`src/rtl/router_reg_if.sv`:
```
// Bundle of the router datapath stage: FSM strobes and packet byte stream in,
// FIFO write byte and parity/status flags back out.
interface router_reg_if #(
  parameter int DATA_WIDTH = 8
);
  logic [DATA_WIDTH-1:0] data_in;
  logic                  pkt_valid;
  logic                  fifo_full;
  logic                  detect_add;
  logic                  lfd_state;
  logic                  ld_state;
  logic                  laf_state;
  logic                  full_state;
  logic                  rst_int_reg;
  logic                  parity_done;
  logic                  low_pkt_valid;
  logic                  err;
  logic [DATA_WIDTH-1:0] dout;

  // master drives the byte stream and FSM strobes
  modport master (
    output data_in, pkt_valid, fifo_full,
    output detect_add, lfd_state, ld_state, laf_state, full_state, rst_int_reg,
    input  parity_done, low_pkt_valid, err, dout
  );

  modport slave (
    input  data_in, pkt_valid, fifo_full,
    input  detect_add, lfd_state, ld_state, laf_state, full_state, rst_int_reg,
    output parity_done, low_pkt_valid, err, dout
  );
endinterface

```
`src/rtl/router_reg.sv`:
```
// Router datapath register stage: latches the header, forwards or stalls packet
// bytes toward the output FIFOs, and checks the running XOR parity of each packet.
module router_reg #(
  parameter int DATA_WIDTH = 8
) (
  input  logic        clock,
  input  logic        reset,
  router_reg_if.slave bus
);

  logic [DATA_WIDTH-1:0] dout_reg, dout_next;
  logic [DATA_WIDTH-1:0] header_byte_reg, header_byte_next;
  logic [DATA_WIDTH-1:0] hold_byte_reg, hold_byte_next;
  logic [DATA_WIDTH-1:0] int_parity_reg, int_parity_next;
  logic [DATA_WIDTH-1:0] pkt_parity_reg, pkt_parity_next;
  logic                  parity_done_reg, parity_done_next;
  logic                  low_pkt_valid_reg, low_pkt_valid_next;
  logic                  err_reg, err_next;

  logic header_ok;
  logic ld_go;
  logic ld_stall;
  logic parity_late;

  // address 2'b11 is not a valid port, so such a header is never latched
  assign header_ok   = bus.detect_add && bus.pkt_valid && (bus.data_in[1:0] != 2'b11);
  assign ld_go       = bus.ld_state && !bus.fifo_full;
  assign ld_stall    = bus.ld_state && bus.fifo_full;
  // parity byte arrived while the FIFO was full; it is taken on the way out of the stall
  assign parity_late = bus.laf_state && low_pkt_valid_reg && !parity_done_reg;

  always_comb begin
    dout_next          = dout_reg;
    header_byte_next   = header_byte_reg;
    hold_byte_next     = hold_byte_reg;
    int_parity_next    = int_parity_reg;
    pkt_parity_next    = pkt_parity_reg;
    parity_done_next   = parity_done_reg;
    low_pkt_valid_next = low_pkt_valid_reg;
    err_next           = err_reg;

    if (header_ok)
      header_byte_next = bus.data_in;

    if (bus.lfd_state)
      dout_next = header_byte_reg;
    else if (ld_go)
      dout_next = bus.data_in;
    else if (ld_stall)
      hold_byte_next = bus.data_in;
    else if (bus.laf_state)
      dout_next = hold_byte_reg;

    // the trailing parity byte (pkt_valid low) is never folded in
    if (bus.detect_add)
      int_parity_next = '0;
    else if (bus.lfd_state)
      int_parity_next = int_parity_reg ^ header_byte_reg;
    else if (bus.ld_state && bus.pkt_valid && !bus.full_state)
      int_parity_next = int_parity_reg ^ bus.data_in;

    if ((bus.ld_state && !bus.pkt_valid) || parity_late)
      pkt_parity_next = bus.data_in;
    else if (bus.detect_add)
      pkt_parity_next = '0;

    if ((ld_go && !bus.pkt_valid) || parity_late)
      parity_done_next = 1'b1;
    else if (bus.detect_add)
      parity_done_next = 1'b0;

    if (bus.rst_int_reg)
      low_pkt_valid_next = 1'b0;
    else if (bus.ld_state && !bus.pkt_valid)
      low_pkt_valid_next = 1'b1;

    if (bus.detect_add)
      err_next = 1'b0;
    else if (parity_done_reg)
      err_next = (int_parity_reg != pkt_parity_reg);
  end

  always_ff @(posedge clock or posedge reset) begin
    if (reset) begin
      dout_reg          <= '0;
      header_byte_reg   <= '0;
      hold_byte_reg     <= '0;
      int_parity_reg    <= '0;
      pkt_parity_reg    <= '0;
      parity_done_reg   <= 1'b0;
      low_pkt_valid_reg <= 1'b0;
      err_reg           <= 1'b0;
    end else begin
      dout_reg          <= dout_next;
      header_byte_reg   <= header_byte_next;
      hold_byte_reg     <= hold_byte_next;
      int_parity_reg    <= int_parity_next;
      pkt_parity_reg    <= pkt_parity_next;
      parity_done_reg   <= parity_done_next;
      low_pkt_valid_reg <= low_pkt_valid_next;
      err_reg           <= err_next;
    end
  end

  assign bus.dout          = dout_reg;
  assign bus.parity_done   = parity_done_reg;
  assign bus.low_pkt_valid = low_pkt_valid_reg;
  assign bus.err           = err_reg;

  // the controlling FSM is in at most one state at a time
  strobe_onehot: assert property (@(posedge clock) disable iff (reset)
    $onehot0({bus.detect_add, bus.lfd_state, bus.ld_state,
              bus.laf_state, bus.full_state, bus.rst_int_reg}));

endmodule

```
`src/flat_wrapper.sv`:
```
// flat-port wrapper written by rule: the top's interface ports become plain ports
module router_reg_flat 
#(
  parameter int DATA_WIDTH = 8
)
  (clock, reset, bus_data_in, bus_pkt_valid, bus_fifo_full, bus_detect_add, bus_lfd_state, bus_ld_state, bus_laf_state, bus_full_state, bus_rst_int_reg, bus_parity_done, bus_low_pkt_valid, bus_err, bus_dout);
  router_reg_if #(.DATA_WIDTH(DATA_WIDTH)) bus_i ();
  input  logic clock;
  input  logic reset;
  input wire logic [$bits(bus_i.data_in)-1:0] bus_data_in;
  input wire logic [$bits(bus_i.pkt_valid)-1:0] bus_pkt_valid;
  input wire logic [$bits(bus_i.fifo_full)-1:0] bus_fifo_full;
  input wire logic [$bits(bus_i.detect_add)-1:0] bus_detect_add;
  input wire logic [$bits(bus_i.lfd_state)-1:0] bus_lfd_state;
  input wire logic [$bits(bus_i.ld_state)-1:0] bus_ld_state;
  input wire logic [$bits(bus_i.laf_state)-1:0] bus_laf_state;
  input wire logic [$bits(bus_i.full_state)-1:0] bus_full_state;
  input wire logic [$bits(bus_i.rst_int_reg)-1:0] bus_rst_int_reg;
  output wire logic [$bits(bus_i.parity_done)-1:0] bus_parity_done;
  output wire logic [$bits(bus_i.low_pkt_valid)-1:0] bus_low_pkt_valid;
  output wire logic [$bits(bus_i.err)-1:0] bus_err;
  output wire logic [$bits(bus_i.dout)-1:0] bus_dout;
  assign bus_i.data_in = bus_data_in;
  assign bus_i.pkt_valid = bus_pkt_valid;
  assign bus_i.fifo_full = bus_fifo_full;
  assign bus_i.detect_add = bus_detect_add;
  assign bus_i.lfd_state = bus_lfd_state;
  assign bus_i.ld_state = bus_ld_state;
  assign bus_i.laf_state = bus_laf_state;
  assign bus_i.full_state = bus_full_state;
  assign bus_i.rst_int_reg = bus_rst_int_reg;
  assign bus_parity_done = bus_i.parity_done;
  assign bus_low_pkt_valid = bus_i.low_pkt_valid;
  assign bus_err = bus_i.err;
  assign bus_dout = bus_i.dout;
  router_reg #(.DATA_WIDTH(DATA_WIDTH)) u_core (.clock(clock), .reset(reset), .bus(bus_i));
endmodule
```
`config.mk`:
```
export PLATFORM = asap7
export DESIGN_NAME = router_reg_flat
export DESIGN_NICKNAME = d
export VERILOG_FILES = /design/src/rtl/router_reg_if.sv /design/src/rtl/router_reg.sv /design/src/flat_wrapper.sv
export SDC_FILE = /design/constraint.sdc
export NUM_CORES = 1
export LEC_CHECK = 0
export BUFFER_PORTS_ARGS = -buffer_cell BUFx2_ASAP7_75t_R
export CAP_MARGIN = 25
export CORE_MARGIN = 2
export CORE_UTILIZATION = 55
export CORNER = WC
export DETAILED_ROUTE_END_ITERATION = 16
export PLACE_DENSITY = 0.81
export SLEW_MARGIN = 5
export SYNTH_ARGS = -nofsm -noshare
export SYNTH_HDL_FRONTEND = slang
export SYNTH_SLANG_ARGS = --single-unit
```
`constraint.sdc`:
```
# times in ps, capacitances in fF
create_clock -name clock -period 380 [get_ports clock]
set_input_delay 38 -clock clock [delete_from_list [all_inputs] [get_ports clock]]
set_output_delay 38 -clock clock [all_outputs]
set_load 5 [all_outputs]
```
After elaboration in Yosys (flattened, before gate mapping)

Cells that the tools add are included.

Add/sub/neg operators: 0
Multiply operators: 0
Div/mod/pow operators: 0
$lt $le $gt $ge: 0
Equal/unequal tests: 3
Shifts and indexed selects: 0
Mux-type cells: 15
Bitwise operators: 4
Reduce and logical (&&, ||, !) cells: 24

Operators with widths:

| kind                 | count |
|---|---|
| $mux W8              | 9 |
| $xor A8 B8 Y8        | 2 |
| $logic_and A1 B1 Y1  | 10 |
| $ne A8 B8 Y1         | 1 |
| $reduce_bool A2 Y1   | 4 |
| $mux W1              | 6 |
| $reduce_bool A3 Y1   | 2 |
| $logic_not A1 Y1     | 4 |
| $ne A3 B2 Y1 const B | 1 |
| $reduce_and A3 Y1    | 1 |
| $logic_or A1 B1 Y1   | 2 |
| $ne A2 B2 Y1 const B | 1 |
| $not A1 Y1           | 2 |
| $reduce_and A2 Y1    | 1 |

Register bits after elaboration: 43
Latch bits: 0
Memory bits (writable): 0
ROM bits: 0
Bits of input ports: 18
Output and inout port bits: 11
Logic and storage cells: 54
Memories kept: 0

Logic depth before layout (Yosys ltp)

Gate-level depths: netlist of the first run.

Depth after elaboration: 5
Gate-level depth with buffers: 7
Gate-level depth less buffers: 4

Worst setup path before layout of the first run

OpenSTA, ideal clock, no wires.

Path kind: flip-flop to flip-flop
Start point: reg u_core.int_parity_reg[3]
End point: reg u_core.err_reg, in the netlist u_core.bus.err
Setup time: 10.6 ps
Arrival time: 351.4 ps
Required time: 369.4 ps
Path slack: 18.0 ps
Stages on the path, launching flop included: 6
Path buffers: 1
Period minus slack after synthesis: 362.0 ps
Cell sequence: DFFASRHQNx1 XOR2x1 OR4x1 OR4x1 OA211x2 BUFx6f

Longest elaborated chain between the ends: 3

RTL lines:

| item                   | line              | text |
|---|---|---|
| from (decl)            | router_reg.sv:14  | `logic [DATA_WIDTH-1:0] int_parity_reg, int_parity_next;` |
| from (signal assigned) | router_reg.sv:97  | `int_parity_reg <= int_parity_next;` |
| $ne A8 B8 Y1           | router_reg.sv:80  | `err_next = (int_parity_reg != pkt_parity_reg);` |
| $mux W1                | router_reg.sv:79  | `else if (parity_done_reg)` |
| $mux W1                | router_reg.sv:77  | `if (bus.detect_add)` |
| to (signal assigned)   | router_reg.sv:101 | `err_reg <= err_next;` |
| to (decl)              | router_reg.sv:18  | `logic err_reg, err_next;` |

Every way passes these cells. The select of a mux whose other input is x is not followed.
A chain may end at the register's enable or synchronous reset.

Final worst setup path of the first run

Same ends and word-level chain as after synthesis.

==> summary.md, run 1 <==
| Metric | Value |
|---|---|
| Initial Util | 0.570 |
| R2r startpoint | u_core.int_parity_reg[3] |
| Die footprint | 145 um2 |
| WHS | 13.9 ps |
| Largest net degree at the start of global routing | 27 |
| Final Net Count | 338 |
| Critical path capture point type | flop |
| Min cycle time layout | 349 ps |
| Status | finished, final reports clean |
| Io pins | 29 |
| Area after DPL | 40.0 um2 |
| Switch share | 0.335 |
| Largest cells by area after synthesis | DFFASRHQNx1, AO21x1, OA21x2 |
| Initial drt markers | 95 |
| Hold_sp | bus_data_in[7] |
| M3 Use GR | 0.116 |
| Num CTS Buffers | 5 |
| CTS root buf | BUFx2 |
| Yosys top cell area share | 0.457 |
| Yosys cell types | 27 |
| Power Dens Cells | 6200 nW/um2 |
| Syn Area/Cell | 0.149 um2 |
| Fmax | 2860 MHz |
| Area of the multi-input gates | 16.3 um2 |
| Slew Limit Headroom | 0.486 |
| Worst setup path start | u_core.int_parity_reg[3] |
| Setup tns final | 0 ps |
| Crit Path Max Fanout | 3 |
| Vias in the first global route | 2,300 |
| Port bufs | 28 |
| RSZ-0062 raised after global routing | no |
| Min-delay worst type | input port to flop |
| Post-route cell area | 41.7 um2 |
| Hpwl dp | 545 um |
| 1st-pass router iterations | 4 |
| Filler cells | 353 |
| Routed wire per std cell | 1.86 um |
| Max Cap Viol | 0 |
| Internal | 0.000171 W |
| Delay-heaviest family, CP | flip-flops |
| Worst EP required | 458 ps |
| CTS Sinks | 43 |
| GRT Resource Usage Total | 0.0592 |
| Buf+Inv Stages, Crit Path | 0 |
| Antenna diodes | 0 |
| Reg clk slew, reported paths | 57 ps |
| Die X | 12.1 um |
| Seq pwr share | 0.456 |
| Synthesized cell area | 35.7 um2 |
| Fin. Hold Viols | 0 |
| Grt ovf | 0 |
| CP dominant cell by count | OR4x1 |
| Worst setup SP type | flop |
| Row cnt | 29 |
| Clock Skew | 8.34 ps |
| CTS max path bufs | 2 |
| Busiest grt layer | M2 |
| Slew @ Worst Pin | 164 ps |
| Total Power Consumption | 0.000258 W |
| Ys async rst share | 1.00 |
| Total wire length | 703 um |
| Share of cells above drive strength 1 | 0.334 |
| Later-pin clock latency in the skew report | 80 ps |
| Die height | 12.1 um |
| Worst IR drop on VDD | 1.72 mV |
| Critical path's largest stage delay | 124 ps |
| Final setup fails | 0 |
| Placer Congestion | 0.604 |
| Leakage | 349 nW |
| Final Max Tran Viols | 0 |
| Count of state elements after synthesis | 43 |
| Global-route wire length before repair | 1.15 mm |
| Crit Path Category | flop to flop |
| DR vias | 2,512 |
| Arr. time, crit path | 428 ps |
| Combinational Power Share | 0.320 |
| M4 Usage GRT | 0.0210 |
| Synth warn | 1 |
| Vias per Instance | 6.65 |
| Clock network power share | 0.225 |
| DRC Markers | 0 |
| Finished Layout Cells | 378 |
| Crit-path cells | XOR2x1 -> OR4x1 -> OR4x1 -> OA211x2 |
| Routed Antenna Nets | 0 |
| Count leader, synth | DFFASRHQNx1 |
| Core Area | 62.6 um2 |
| CTS tree | built |
| Post-synthesis cell count | 239 |
| Crit share post-route | 0.920 |
| M2 global-route usage | 0.135 |
| Total net switching power | 0.0000867 W |
| Layout Area Growth over Synthesis | 16.9% |
| Hold_buf cts | 13 |
| Placed insts | 358 |
| H-tree levels | 2 |
| Slowest cell on crit path | DFFASRHQNx1 |
| Setup Buffers After CTS | 0 |
| Post-CTS sizing | 0 |
| Area leader, netlist | DFFASRHQNx1 |
| Seq/Total Area, Yosys | 0.457 |
| Register area | 16.3 um2 |
| Commonest cells post-synth | DFFASRHQNx1, AO21x1, INVx1 |
| Ys flop type | DFFASRHQNx1 |
-- power by group through the flow --
stage | sequential, W | combinational, W | clock [W]
global route | 0.000119 | 0.0000864 | 0.0000617
global placement | 0.000120 | 0.0000796 | 0
CTS | 0.000118 | 0.0000828 | 0.0000587
detailed placement | 0.000120 | 0.0000807 | 0
floorplan | 0.000118 | 0.0000699 | 0
finish | 0.000118 | 0.0000826 | 0.0000580
-- stage by stage --
stage	util	setup slack (ps)
after global routing	0.666	25.5
after floorplan	-	18.0
final	0.666	30.5
after CTS	0.666	31.0
after global placement	0.639	41.1
after detailed placement	0.639	37.1
-- metal layers --
metal,vias to the layer above,routed length (um)
M5,0,14
M4,13,78
M2,1401,274
M1,931,-
M6,0,0
M3,167,336
M7,-,0
-- cells in the final DEF, fill, tap and decap left out --
cell,netlist,layout
OA211x2,2,2
AND2x2,9,9
XOR2x1,1,1
BUFx8,0,1
BUFx3,5,2
AOI22x1,8,8
OAI21x1,10,10
OR4x1,2,2
OA22x2,8,8
NOR2x1,1,1
NOR3x1,8,8
NOR2x2,1,1
AO32x1,2,2
INVx2,4,5
AND3x1,6,6
DFFASRHQNx1,43,43
TIEHIx1,1,43
AO21x1,35,35
BUFx5,0,1
BUFx10,0,1
AND3x2,2,2
OA21x2,17,17
BUFx2,5,51
OR3x1,18,18
NAND2x1,16,16
XOR2x2,7,7
INVx1,21,20
-- kinds of logic after synthesis --
group / Yosys count / share of synthesized area
AOI/OAI and AO/OA: 82 / 0.246
xor gates and xnor gates: 8 / 0.0364
buffers and inverters: 42 / 0.0858
DFF: 43 / 0.457
other: 1 / 0.00123
and+or+nand+nor: 63 / 0.174
-- worst register-to-register path, stage by stage (launching register included) --
cell         delay, ps
DFFASRHQNx1        124
XOR2x1              48
OR4x1               61
OR4x1               59
OA211x2             58
-- final timing paths --
check / endpoint / slack, ps / cells past startpoint
hold / removal: u_core.hold_byte_reg[7] / 14 / 3
hold reg to reg: u_core.bus.dout[7] / 81 / 1
setup / recovery: u_core.bus.err / 31 / 4
setup reg to reg: u_core.bus.err / 31 / 4
min in group asynchronous: u_core.int_parity_reg[1] / 25 / 4
max in group asynchronous: u_core.pkt_parity_reg[6] / 223 / 5
-- final cells by class --
| type | instances | share of cell area |
|---|---|---|
| sequential | 43 | 0.391 |
| multi-input combinational | 153 | 0.390 |
| timing repair buffer | 49 | 0.0874 |
| tap | 58 | 0.0406 |
| tie | 43 | 0.0451 |
| inverter | 25 | 0.0280 |
| clock buffer | 7 | 0.0178 |
(Power assumes the default switching activity.)
==> inputs of run 2 (changes only) <==
--- a/config.mk
+++ b/config.mk
@@ -12,6 +12,8 @@
 export CORNER = WC
 export DETAILED_ROUTE_END_ITERATION = 16
 export PLACE_DENSITY = 0.81
+export RECOVER_POWER = 100
+export SETUP_SLACK_MARGIN = 30.0
 export SLEW_MARGIN = 5
 export SYNTH_ARGS = -nofsm -noshare
 export SYNTH_HDL_FRONTEND = slang
==> run 2 against run 1 <==
Worst hold slack got worse by 6.9 ps. Setup slack got worse by 2.0 ps. First-iteration DRC count fell by 5.3%. Via count rose by 0.76%.
==> summary.md, run 2 (same netlist as run 1, synthesis figures left out) <==
| Metric | Value |
|---|---|
| Status | finished, final reports clean |
| Slowest cell on crit path | DFFASRHQNx1 |
| Grt ovf | 0 |
| Placer Congestion | 0.565 |
| Slew Limit Headroom | 0.290 |
| Vias per Instance | 6.66 |
| Io pins | 29 |
| CTS Sinks | 43 |
| WHS | 6.92 ps |
| CTS tree | built |
| Clock Skew | 10.9 ps |
| CTS root buf | BUFx2 |
| Combinational Power Share | 0.320 |
| Clock network power share | 0.221 |
| RSZ-0062 raised after global routing | no |
| Crit share post-route | 0.925 |
| Final Net Count | 339 |
| Layout Area Growth over Synthesis | 16.6% |
| Min-delay worst type | input port to flop |
| Die footprint | 145 um2 |
| Commonest non-fill, non-tap cell in the layout | BUFx2 |
| Internal | 0.000167 W |
| Later-pin clock latency in the skew report | 83 ps |
| Initial Util | 0.570 |
| Switch share | 0.346 |
| Total net switching power | 0.0000889 W |
| Die height | 12.1 um |
| Critical path capture point type | flop |
| Fin. Hold Viols | 0 |
| Worst IR drop on VDD | 1.74 mV |
| Routed wire per std cell | 1.87 um |
| H-tree levels | 2 |
| Min cycle time layout | 352 ps |
| Seq pwr share | 0.459 |
| Filler cells | 349 |
| Largest net degree at the start of global routing | 34 |
| Crit Path Category | flop to flop |
| CTS max path bufs | 2 |
| Worst setup SP type | flop |
| Final setup fails | 0 |
| Total wire length | 712 um |
| 1st-pass router iterations | 4 |
| Leakage | 344 nW |
| Arr. time, crit path | 429 ps |
| Crit Path Max Fanout | 16 |
| Crit-path cells | INVx1 -> AO32x1 -> BUFx2 -> NOR3x1 -> AO21x1 |
| Global-route wire length before repair | 1.15 mm |
| Hpwl dp | 538 um |
| Worst r2r path cells | 5 |
| Slew @ Worst Pin | 227 ps |
| GRT Resource Usage Total | 0.0601 |
| Reg2reg setup slack | 28 ps |
| Worst setup endpoint | u_core.pkt_parity_reg[3] |
| Antenna diodes | 0 |
| Port bufs | 28 |
| Worst setup path start | u_core.bus.low_pkt_valid |
| Die X | 12.1 um |
| Max Cap Viol | 0 |
| DR vias | 2,531 |
| Initial drt markers | 90 |
| Routed Antenna Nets | 0 |
| Final Max Tran Viols | 0 |
| R2r startpoint | u_core.bus.low_pkt_valid |
| Core Area | 62.6 um2 |
| DRC Markers | 0 |
| Share of cells above drive strength 1 | 0.326 |
| Num CTS Buffers | 5 |
| Vias in the first global route | 2,284 |
| Fmax | 2840 MHz |
| Row cnt | 29 |
| Worst EP required | 457 ps |
| Most frequent cells in the layout | BUFx2, DFFASRHQNx1, TIEHIx1 |
| Setup Buffers After CTS | 0 |
| Power Dens Cells | 6170 nW/um2 |
| Area of the multi-input gates | 16.2 um2 |
| Setup tns final | 0 ps |
| Worst r2r dst | u_core.pkt_parity_reg[3] |
| Reg clk slew, reported paths | 66 ps |
| Register area | 16.3 um2 |
| Critical path's largest stage delay | 109 ps |
[run 2: cell types whose count changed in the layout (fill, tap and decap cells not counted)]
cell    before  now
NOR2x1       1    2
BUFx8        1    0
INVx4        0    1
NOR2x2       1    0
INVx2        5    2
BUFx3        2    0
INVx1       20   23
BUFx5        1    0
BUFx2       51   56
[run 2: worst max-delay path, delay by kind of cell (launching register included)]
kind / cells / cell delay [ps]
compound gates: 2 / 83
buf+inv: 2 / 105
flops: 1 / 109
simple gates: 1 / 47
[run 2: stage by stage]
step / util / cell area, um2 / worst slack (ps) / std cells / power (W)
finish: 0.664 / 41.6 / 28.5 / 380 / 0.000257
global route: 0.664 / 41.6 / 19.8 / 380 / 0.000265
CTS: 0.668 / 41.8 / 38.3 / 380 / 0.000257
detailed placement: 0.641 / 40.1 / 42.7 / 359 / 0.000201
global placement: 0.641 / 40.1 / 46.5 / 359 / 0.000200
floorplan: - / 37.5 / 25.9 / 281 / 0.000188
[run 2: timing repair]
action / in CTS / in global routing
resized for setup: 0 / 0
hold buffers: 13 / 0
hold endpoints to repair: 35 / 0
[run 2: worst min path at each step]
| stage | cells past startpoint | start | to | slack, ps |
|---|---|---|---|---|
| 2_1_floorplan | 1 | bus_rst_int_reg | u_core.bus.low_pkt_valid | 31 |
| 3_3_place_gp | 2 | bus_rst_int_reg | u_core.bus.low_pkt_valid | 55 |
| 3_5_place_dp | 2 | bus_rst_int_reg | u_core.bus.low_pkt_valid | 57 |
| 4_1_cts | 3 | bus_lfd_state | u_core.bus.dout[0] | 6 |
| 5_1_grt | 3 | bus_data_in[5] | u_core.pkt_parity_reg[5] | 1 |
| 6_report | 3 | bus_lfd_state | u_core.bus.dout[0] | 7 |
[run 2: power by group through the flow]
stage / Combinational, W / Sequential (W) / Clock (W)
floorplan: 0.0000699 / 0.000118 / 0
global placement: 0.0000798 / 0.000120 / 0
detailed placement: 0.0000807 / 0.000120 / 0
CTS: 0.0000827 / 0.000118 / 0.0000564
global route: 0.0000860 / 0.000119 / 0.0000605
finish: 0.0000822 / 0.000118 / 0.0000567
[run 2: final cells by class]
type	instances	area share
clock buffer	7	0.0154
clock inverter	1	0.00210
inverter	25	0.0270
multi-input combinational	153	0.390
sequential	43	0.392
tap	58	0.0407
tie	43	0.0452
timing repair buffer	50	0.0877
[run 2: per-layer routing]
layer	GRT usage	up-vias	routed length, um
M1	-	934	-
M4	0.0221	16	83
M6	0	0	0
M7	0	-	0
M2	0.129	1408	247
M3	0.123	173	362
M5	0.0175	0	19
